File: config.mk
export PLATFORM = asap7
export DESIGN_NAME = pipe_stage_skid
export DESIGN_NICKNAME = d
export VERILOG_FILES = /design/src/rtl/pipe_stage_skid_pkg.sv /design/src/rtl/pipe_stage_skid.sv
export SDC_FILE = /design/constraint.sdc
export NUM_CORES = 1
export LEC_CHECK = 0
export BUFFER_PORTS_ARGS = -buffer_cell BUFx2_ASAP7_75t_R
export CORE_MARGIN = 1
export CORE_UTILIZATION = 30
export CORNER = WC
export CTS_CLUSTER_SIZE = 40
export DETAILED_ROUTE_END_ITERATION = 7
export PLACE_DENSITY = 0.61
export SLEW_MARGIN = 20
export SYNTH_ARGS = -nofsm -noshare
export SYNTH_HDL_FRONTEND = slang
export SYNTH_SLANG_ARGS = --single-unit
File: constraint.sdc
# times in ps, capacitances in fF
create_clock -name clk -period 760 [get_ports clk]
set_input_delay 38 -clock clk [delete_from_list [all_inputs] [get_ports clk]]
set_output_delay 38 -clock clk [all_outputs]
set_load 1 [all_outputs]
File: src/rtl/pipe_stage_skid_pkg.sv
// Shared definitions for the elastic MIPS pipeline-stage registers.
// Other pipeline registers import this for the state type and default widths.
package pipe_pkg;

   // Stage occupancy state; the encoding equals the number of held entries.
   typedef enum logic [1:0] {
      StEmpty = 2'd0,
      StOne   = 2'd1,
      StTwo   = 2'd2
   } pipe_state_e;

   // sll $0,$0,0
   localparam logic [31:0] MIPS_NOP = 32'h0000_0000;

   localparam int unsigned DEFAULT_INSTR_W = 32;
   localparam int unsigned DEFAULT_ADDR_W  = 32;

endpackage

File: src/rtl/pipe_stage_skid.sv
// Elastic pipeline-stage register with a 2-entry skid buffer.
// The main entry drives the outputs directly; the skid entry catches the beat accepted while
// downstream stalls, so in_ready depends only on local state and never on out_ready.
// Optional feature macro: PIPE_STAGE_BUBBLE_EN -- when defined, flush leaves a NOP bubble that
// keeps the incoming PC instead of emptying the stage.
module pipe_stage_skid
   import pipe_pkg::*;
#(
   parameter int unsigned          INSTR_W   = DEFAULT_INSTR_W,
   parameter int unsigned          ADDR_W    = DEFAULT_ADDR_W,
   parameter logic [INSTR_W-1:0]   NOP_INSTR = INSTR_W'(MIPS_NOP)
) (
   input  logic               clk,
   input  logic               rst,
   input  logic               in_valid,
   output logic               in_ready,
   input  logic [INSTR_W-1:0] in_instr,
   input  logic [ADDR_W-1:0]  in_addr,
   input  logic               flush,
   output logic               out_valid,
   input  logic               out_ready,
   output logic [INSTR_W-1:0] out_instr,
   output logic [ADDR_W-1:0]  out_addr,
   output logic [1:0]         occupancy
);

   pipe_state_e        state_q, state_d;
   logic               in_ready_q, in_ready_d;
   logic [INSTR_W-1:0] main_instr_q, main_instr_d;
   logic [ADDR_W-1:0]  main_addr_q, main_addr_d;
   logic [INSTR_W-1:0] skid_instr_q, skid_instr_d;
   logic [ADDR_W-1:0]  skid_addr_q, skid_addr_d;
   logic               accept, drain;

   assign out_valid = (state_q != StEmpty);
   assign in_ready  = in_ready_q;
   assign out_instr = main_instr_q;
   assign out_addr  = main_addr_q;
   assign occupancy = state_q;

   assign accept = in_valid & in_ready_q;
   assign drain  = out_valid & out_ready;

   // Next-state and entry updates; flush overrides every handshake in its cycle.
   always_comb begin
      state_d      = state_q;
      main_instr_d = main_instr_q;
      main_addr_d  = main_addr_q;
      skid_instr_d = skid_instr_q;
      skid_addr_d  = skid_addr_q;
      if (flush) begin
`ifdef PIPE_STAGE_BUBBLE_EN
         state_d      = StOne;
         main_instr_d = NOP_INSTR;
         main_addr_d  = in_addr;
`else
         state_d      = StEmpty;
         main_instr_d = '0;
         main_addr_d  = '0;
`endif
         skid_instr_d = '0;
         skid_addr_d  = '0;
      end else begin
         unique case (state_q)
            StEmpty: begin
               if (accept) begin
                  state_d      = StOne;
                  main_instr_d = in_instr;
                  main_addr_d  = in_addr;
               end
            end
            StOne: begin
               if (accept && drain) begin
                  main_instr_d = in_instr;
                  main_addr_d  = in_addr;
               end else if (accept) begin
                  // Downstream stalled: park the new beat behind the one on display.
                  state_d      = StTwo;
                  skid_instr_d = in_instr;
                  skid_addr_d  = in_addr;
               end else if (drain) begin
                  state_d = StEmpty;
               end
            end
            StTwo: begin
               if (drain) begin
                  state_d      = StOne;
                  main_instr_d = skid_instr_q;
                  main_addr_d  = skid_addr_q;
               end
            end
            default: state_d = StEmpty;
         endcase
      end
   end

   // Ready is registered from the next state so it never depends on out_ready.
   always_comb begin
      in_ready_d = (state_d != StTwo);
   end

   // State and entry registers; reset drops anything held.
   always_ff @(posedge clk or posedge rst) begin
      if (rst) begin
         state_q      <= StEmpty;
         in_ready_q   <= 1'b0;
         main_instr_q <= '0;
         main_addr_q  <= '0;
         skid_instr_q <= '0;
         skid_addr_q  <= '0;
      end else begin
         state_q      <= state_d;
         in_ready_q   <= in_ready_d;
         main_instr_q <= main_instr_d;
         main_addr_q  <= main_addr_d;
         skid_instr_q <= skid_instr_d;
         skid_addr_q  <= skid_addr_d;
      end
   end

endmodule

==> results of run 1 <==
==> worst paths after layout <==
path | end | slack, ps | cells after the start
min in group asynchronous | out_instr[11] | 14 | 4
worst min register to register | out_addr[19] | 122 | 3
max in group asynchronous | skid_instr_q[26] | 535 | 5
worst max-delay path | skid_instr_q[20] | 149 | 5
worst max register to register | skid_instr_q[20] | 149 | 5
worst min-delay path | occupancy[0] | 12 | 4
==> cell usage in the layout (no fill, tap or decap), types with 9 or more instances in the layout <==
cell / n
OA21x2: 131
AO22x1: 64
INVx1: 131
AND4x1: 65
INVx3: 9
BUFx2: 340
DFFASRHQNx1: 131
AO21x2: 60
TIEHIx1: 131
BUFx10: 19
AND3x1: 65
==> timing repair <==
| item | in CTS | in global routing |
|---|---|---|
| endpoints found under the hold margin | 140 | 0 |
| hold buffers | 198 | 0 |
| endpoints found under the setup margin | 0 | 0 |
==> worst min-delay path, cell delays in order <==
cell and delay [ps]:
BUFx2 28, AND3x1 26, OA21x2 34, OA21x2 35
==> layer usage <==
metal  track usage [%]  wire length (um)
M3                15.9              1380
M2                18.1              1090
M5                1.70                61
M7                   0                 0
M6                   0                 0
M4                2.85               262
==> stage by stage <==
stage / hold WS (ps) / area (um^2)
after detailed placement: 75.6 / 120
after global placement: 74.6 / 119
final: 11.6 / 140
after floorplan: 47.4 / 111
after CTS: 4.41 / 139
after global routing: 4.80 / 140
==> state kept, by name, indices dropped and copies added, names as in the netlist <==
name	cells
skid_instr_q	32
in_ready	1
skid_addr_q	32
out_addr	32
out_instr	32
occupancy	2
==> cells by family after synthesis <==
group	Yosys count	synth area share (%)
AOI/OAI and AO/OA	261	27.1
buffers and inverters	212	12.7
other	1	0.0416
and+or+nand+nor	141	12.9
DFF	131	47.2
==> power by group <==
part           total [mW]  leakage (nW)  switching [mW]  internal [mW]
clock               0.161          96.2          0.0703         0.0903
sequential          0.119           261         0.00309          0.115
combinational      0.0902          1150          0.0453         0.0437
total               0.369          1510           0.119          0.249
==> area by class of cell <==
cell class | instances | share of cell area, %
Clock buffer | 21 | 2.85
Clock inverter | 11 | 0.667
Inverter | 136 | 4.35
Multi-Input combinational cell | 402 | 30.1
Sequential cell | 131 | 35.5
Tap cell | 138 | 2.88
Tie cell | 131 | 4.09
Timing Repair Buffer | 355 | 19.6
==> results.txt, run 1 <==
status = finished, final reports clean
Rows = 69
Area Growth Syn to Fin = 33.1%
Mapped Area = 105 um^2
top area cells in the synthesized netlist = DFFASRHQNx1, OA21x2, AO22x1, AND4x1, AO21x2
total power draw = 0.369 mW
routed vias/inst = 6.59
Setup CP Type = flop to flop
Clk pin slew, worst setup/hold paths = 24 ps
Synth Register Bits = 131
core area = 348 um^2
Crit-path slowest cell = DFFASRHQNx1
Worst Path Max Fanout = 65
CP delay by family, top = buffers and inverters
Max Root-Sink Buffers = 2
post-layout util = 40.2%
final non-filler cell total = 1325
vias = 8736
Worst Hold Launch = in_valid
Crit path arrival time = 701 ps
RSZ-0062 raised after global routing = false
skew final = 8.53 ps
Num CTS Buffers = 17
max_cap viols = 0
Die W = 20.7 um
FF-to-FF Start = occupancy[1]
post-synthesis instance total = 746
IO buf count = 136
Total Wirelength = 2790 um
Final Net Count = 1243
ys async rst share = 100%
Fin. Hold Viols = 0
top cells by count, synth = INVx1, DFFASRHQNx1, OA21x2
Final ANT Viol Nets = 0
DR iter-0 viols = 162
period utilization = 80.4%
Crit. End Element = flop
Mean Syn Cell Area = 0.141 um^2
CP Buf/Inv Count = 3
Leakage = 1510 nW
CTS resizes = 0
DRC viols = 0
worst-path cell chain = BUFx2, AND5x1, BUFx3, AO22x1, BUFx2
vias in the first global route = 8419
first-pass GRT wire length = 4330 um
setup TNS = 0 ps
Primary FF master, synth = DFFASRHQNx1
hpwl dp = 1600 um
Die Area = 430 um^2
Synth cell types = 23
crit-path max cell delay = 150 ps
Min Clock Period, post-route = 611 ps
fillers = 1786
Die Y = 20.7 um
Setup crit start kind = flop
area leader, netlist = DFFASRHQNx1
largest net degree at the start of global routing = 66
worst-skew pair later-pin latency = 125 ps
GRT Total Usage = 7.91%
gr ovfl total = 0
Pre-antenna DRT Iters = 4
dpl ws = 187 ps
Slew HR = 35.9%
power density over the cells = 2640 nW/um^2
share of layout cells above drive strength 1 = 49.5%
Slew @ Worst Pin = 205 ps
Inserted Diodes = 0
multi-input logic area = 42.1 um^2
sequential cell area = 49.7 um^2
fmax = 1640 MHz
peak supply drop = 1200 uV
post-synthesis sequential area ratio = 47.2%
clk sinks = 131
Crit. Startpoint = occupancy[1]
Root Buffer = BUFx4
Hold WC Path Type = input pin to flop
# Post-CTS Setup Buffers = 0
Final GP Congestion = 0.523
CP most frequent cell = BUFx2
drt wl/cell = 2.11 um
Ys Warns = 1
final setup fails = 0
htree depth = 4
io pins = 137
CTS tree = done
Initial Utilization = 30.2%
post-synth top area share = 47.2%
pins over their slew limit = 0
final worst slack = 149 ps
count leader, synth = INVx1
cell total after placement = 1091
Req. time, crit path = 850 ps
Note: power is estimated with default switching activity, not from simulation.
==> inputs of run 2 (changes only) <==
Clock period 760 ps to 619 ps, I/O delays scaled along.
==> results.txt, run 2 (synthesis gave the netlist of run 1 again) <==
Die Area = 430 um^2 (unchanged)
routed vias/inst = 6.72 (+1.9%)
largest net degree at the start of global routing = 89 (+35%)
Root Buffer = BUFx4
clk sinks = 131 (unchanged)
Setup crit start kind = flop
worst-skew pair later-pin latency = 125 ps (about the same)
Switch Pwr = 0.136 mW (+15%)
Max Root-Sink Buffers = 2 (unchanged)
Worst Path Max Fanout = 21 (-68%)
Crit. End Element = primary output
most frequent cells in the layout = BUFx2, INVx1, OA21x2, DFFASRHQNx1, TIEHIx1
Die Y = 20.7 um (unchanged)
Req. time, crit path = 588 ps (-262 ps)
Inserted Diodes = 0 (unchanged)
period utilization = 83.6%
status = finished, final reports clean
Final ANT Viol Nets = 0 (unchanged)
share of layout cells above drive strength 1 = 49.8% (+0.30 points)
Reg power frac = 31.7% (-0.4 points)
core area = 348 um^2 (unchanged)
pins over their slew limit = 0 (unchanged)
# Post-CTS Setup Buffers = 0 (unchanged)
DR iter-0 viols = 141 (-13%)
CTS resizes = 0 (unchanged)
gr ovfl total = 0 (unchanged)
Clock Power Share = 43.9% (+0.4 points)
power density over the cells = 3250 nW/um^2 (+23%)
max_cap viols = 0 (unchanged)
total power draw = 0.459 mW (+24%)
CTS Hold Bufs = 199 (+0.51%)
final setup fails = 0 (unchanged)
peak supply drop = 1290 uV (+7.9%)
Total Wirelength = 2790 um (-0.11%)
Area Growth Syn to Fin = 34.3%
fmax = 1930 MHz
vias = 8948 (+2.4%)
RSZ-0062 raised after global routing = false
Hold WC Path Type = input pin to flop
Crit path arrival time = 487 ps (-215 ps)
DRC viols = 0 (unchanged)
hpwl dp = 1660 um (+3.7%)
setup TNS = 0 ps (unchanged)
Final GP Congestion = 0.525 (+0.44%)
Leakage = 1530 nW (+1.7%)
skew final = 8.04 ps (-0.493 ps)
Setup CP Type = flop to primary output
io pins = 137 (unchanged)
Final Net Count = 1252 (+0.72%)
Sw Share = 29.7% (-2.4 points)
combinational share of power = 24.4% (about the same)
Min Clock Period, post-route = 517 ps
Slew @ Worst Pin = 210 ps (+4.23 ps)
Clk pin slew, worst setup/hold paths = 23 ps (about the same)
first-pass GRT wire length = 4350 um (+0.44%)
Slew HR = 34.5% (-1.3 points)
drt wl/cell = 2.09 um (-0.63%)
GRT Total Usage = 7.92% (+0.012 points)
htree depth = 4 (unchanged)
CTS tree = done
vias in the first global route = 8540 (+1.4%)
internal power = 0.321 mW (+29%)
fillers = 1809 (+1.3%)
Fin. Hold Viols = 0 (unchanged)
Initial Utilization = 30.2% (unchanged)
IO buf count = 136 (unchanged)
Die W = 20.7 um (unchanged)
Pre-antenna DRT Iters = 3 (-1)
most common cell after layout, fill and taps aside = BUFx2
Rows = 69 (unchanged)
Num CTS Buffers = 17 (unchanged)
[run 2: cell count changes in the layout (fill, tap and decap cells not counted), sizes merged]
cell / delta
INV: -9
BUF: +16
[run 2: worst paths after layout]
check                              from                to  slack (ps)  cells past startpoint
setup / recovery           occupancy[1]      occupancy[1]         102                      3
hold / removal                    flush      out_addr[10]           9                      4
setup reg to reg           occupancy[0]  skid_instr_q[12]         112                      5
hold reg to reg            out_addr[13]      out_addr[13]         121                      3
max in group asynchronous           rst     out_instr[23]         360                      9
min in group asynchronous           rst     out_instr[11]          29                      6
[run 2: stage by stage]
stage | area (um^2) | utilization (%) | std cells | hold WS, ps | setup WS (ps)
6_report | 141 | 40.6 | 1332 | 9.19 | 102
4_1_cts | 140 | 40.4 | 1328 | 2.83 | 95.2
2_1_floorplan | 111 | - | 876 | 40.3 | 228
3_5_place_dp | 121 | 34.7 | 1099 | 68.2 | 136
3_3_place_gp | 119 | 34.3 | 1093 | 67.7 | 128
5_1_grt | 141 | 40.6 | 1332 | 0.888 | 78.5
[run 2: layout make-up]
type / instances / area (um^2) / area share, %
Clock inverter: 2 / 0.160 / 0.114
Inverter: 136 / 6.12 / 4.33
Tie cell: 131 / 5.73 / 4.06
Multi-Input combinational cell: 402 / 42.1 / 29.8
Tap cell: 138 / 4.02 / 2.85
Clock buffer: 28 / 4.87 / 3.45
Timing Repair Buffer: 364 / 28.6 / 20.2
Sequential cell: 131 / 49.7 / 35.2
[run 2: power by group through the flow]
stage	registers (mW)	clock network, mW	logic (mW)
4_1_cts	0.146	0.205	0.111
3_5_place_dp	0.148	0	0.0971
2_1_floorplan	0.148	0	0.0738
5_1_grt	0.146	0.211	0.118
6_report	0.146	0.201	0.112
3_3_place_gp	0.148	0	0.0936
[run 2: worst max-delay path, cell delays in order, from the launching register on]
cell         delay (ps)
DFFASRHQNx1         145
INVx3                78
BUFx2                84
BUFx2                48
[run 2: metal layers]
layer | up-vias | GRT usage [%] | wire length (um) | part of all wire, %
M1 | 3303 | - | - | -
M2 | 4998 | 18.2 | 1110 | 40
M3 | 553 | 15.7 | 1340 | 48
M4 | 92 | 2.63 | 259 | 9.3
M5 | 2 | 2.12 | 77 | 2.8
M6 | 0 | 0 | 1 | 0.036
M7 | - | 0 | 0 | 0
==> inputs of run 3 (changes only) <==
Clock period 619 ps to 530 ps, I/O delays scaled along.
==> results.txt, run 3 (synthesis gave the netlist of run 1 again) <==
first-pass GRT wire length = 4350 um (about the same)
Die Area = 430 um^2 (unchanged)
pins over their slew limit = 0 (unchanged)
worst-path cell chain = INVx3, BUFx3, BUFx2
vias in the first global route = 8353 (-2.2%)
most common cell after layout, fill and taps aside = BUFx2
Leakage = 1510 nW (-1.6%)
Rows = 69 (unchanged)
CP delay by family, top = buffers and inverters
largest net degree at the start of global routing = 66 (-26%)
io pins = 137 (unchanged)
skew final = 7.32 ps (-0.719 ps)
Die Y = 20.7 um (unchanged)
final setup fails = 0 (unchanged)
GRT Total Usage = 7.97% (+0.054 points)
share of layout cells above drive strength 1 = 49.9% (+0.084 points)
setup TNS = 0 ps (unchanged)
hpwl dp = 1660 um (-0.40%)
fillers = 1819 (+0.55%)
worst-skew pair later-pin latency = 125 ps (about the same)
crit-path max cell delay = 146 ps (about the same)
Crit path arrival time = 459 ps (-28 ps)
peak supply drop = 1710 uV (+32%)
Setup crit start kind = flop
max_cap viols = 0 (unchanged)
Final Net Count = 1252 (unchanged)
core area = 348 um^2 (unchanged)
Clk pin slew, worst setup/hold paths = 22 ps (about the same)
Pre-antenna DRT Iters = 4 (+1)
Worst Path Max Fanout = 24 (+14%)
Max Root-Sink Buffers = 2 (unchanged)
Num CTS Buffers = 17 (unchanged)
Setup CP Type = flop to primary output
Inserted Diodes = 0 (unchanged)
Hold WC Path Type = input pin to flop
CTS resizes = 0 (unchanged)
Final GP Congestion = 0.528 (+0.63%)
vias = 8823 (-1.4%)
post-layout util = 40.3% (-0.24 points)
status = finished, final reports clean
period utilization = 91.5%
Req. time, crit path = 503 ps (-85 ps)
Die W = 20.7 um (unchanged)
Crit-path slowest cell = DFFASRHQNx1
CTS tree = done
Final ANT Viol Nets = 0 (unchanged)
Fin. Hold Viols = 0 (unchanged)
DRC viols = 0 (unchanged)
htree depth = 4 (unchanged)
power density over the cells = 3810 nW/um^2 (+17%)
Crit. End Element = primary output
Min Clock Period, post-route = 485 ps
Slew HR = 24.7% (-9.8 points)
Root Buffer = BUFx4
Total Wirelength = 2820 um (+1.1%)
most frequent cells in the layout = BUFx2, INVx1, OA21x2, DFFASRHQNx1, TIEHIx1
IO buf count = 136 (unchanged)
Initial Utilization = 30.2% (unchanged)
Hold Slack = 7.46 ps (-1.74 ps)
Slew @ Worst Pin = 241 ps (+31.5 ps)
CP Buf/Inv Count = 3 (unchanged)
Area Growth Syn to Fin = 33.5%
clk sinks = 131 (unchanged)
routed vias/inst = 6.61 (-1.5%)
fmax = 2060 MHz
DR iter-0 viols = 114 (-19%)
gr ovfl total = 0 (unchanged)
RSZ-0062 raised after global routing = false
drt wl/cell = 2.11 um (+0.96%)
[run 3: cell count changes in the layout (fill, tap and decap cells not counted), sizes merged]
cell  change
BUF       -5
INV       +7
[run 3: timing repair]
| item | in CTS | in global routing |
|---|---|---|
| setup buffers | 0 | 0 |
| endpoints found under the setup margin | 0 | 0 |
| endpoints found under the hold margin | 164 | 0 |
| hold buffers | 200 | 0 |
[run 3: layout make-up]
cell class	count	area, um^2	area share, %
clock buffers	23	4.30	3.06
tie cells	131	5.73	4.08
repair buffers	364	27.6	19.7
flip-flops and latches	131	49.7	35.4
well taps	138	4.02	2.87
inverters	136	6.12	4.36
clock inverters	9	0.831	0.592
multi-input cells	402	42.1	30.0
[run 3: final timing paths]
check                              from  cells after the start             to  slack, ps
min in group asynchronous           rst                      5   out_instr[3]         18
max reg2reg                occupancy[1]                      5  out_instr[13]         52
min                           out_ready                      4   occupancy[0]          7
max in group asynchronous           rst                      5   out_instr[6]        424
min reg2reg                out_instr[4]                      3   out_instr[4]        123
max                        occupancy[1]                      3   occupancy[1]         45
[run 3: per-stage QoR]
step / cells / worst slack [ps] / total power, mW / area [um^2]
2_1_floorplan: 876 / 139 / 0.259 / 111
3_3_place_gp: 1098 / 62.5 / 0.283 / 120
3_5_place_dp: 1098 / 63.1 / 0.283 / 120
4_1_cts: 1330 / 3.49 / 0.538 / 140
5_1_grt: 1334 / 19.8 / 0.555 / 140
6_report: 1334 / 44.8 / 0.535 / 140
[run 3: worst reg2reg max path, delay by kind of cell, from the launching register on]
family | cells | stage delay [ps]
AOI/OAI and AO/OA | 2 | 91
buffers and inverters | 1 | 91
DFF | 1 | 146
and+or+nand+nor | 2 | 118
[run 3: where the power goes]
group	switching, mW	internal (mW)	total [mW]
combinational	0.0652	0.0626	0.129
sequential	0.00443	0.165	0.170
clock	0.0987	0.138	0.236
total	0.168	0.365	0.535
[run 3: metal layers]
layer	vias to the layer above	track usage (%)	routed length [um]
M2	4933	18.5	1140
M1	3305	-	-
M5	0	1.96	68
M3	500	16.1	1370
M6	0	0	0
M4	85	2.44	245
M7	-	0	0
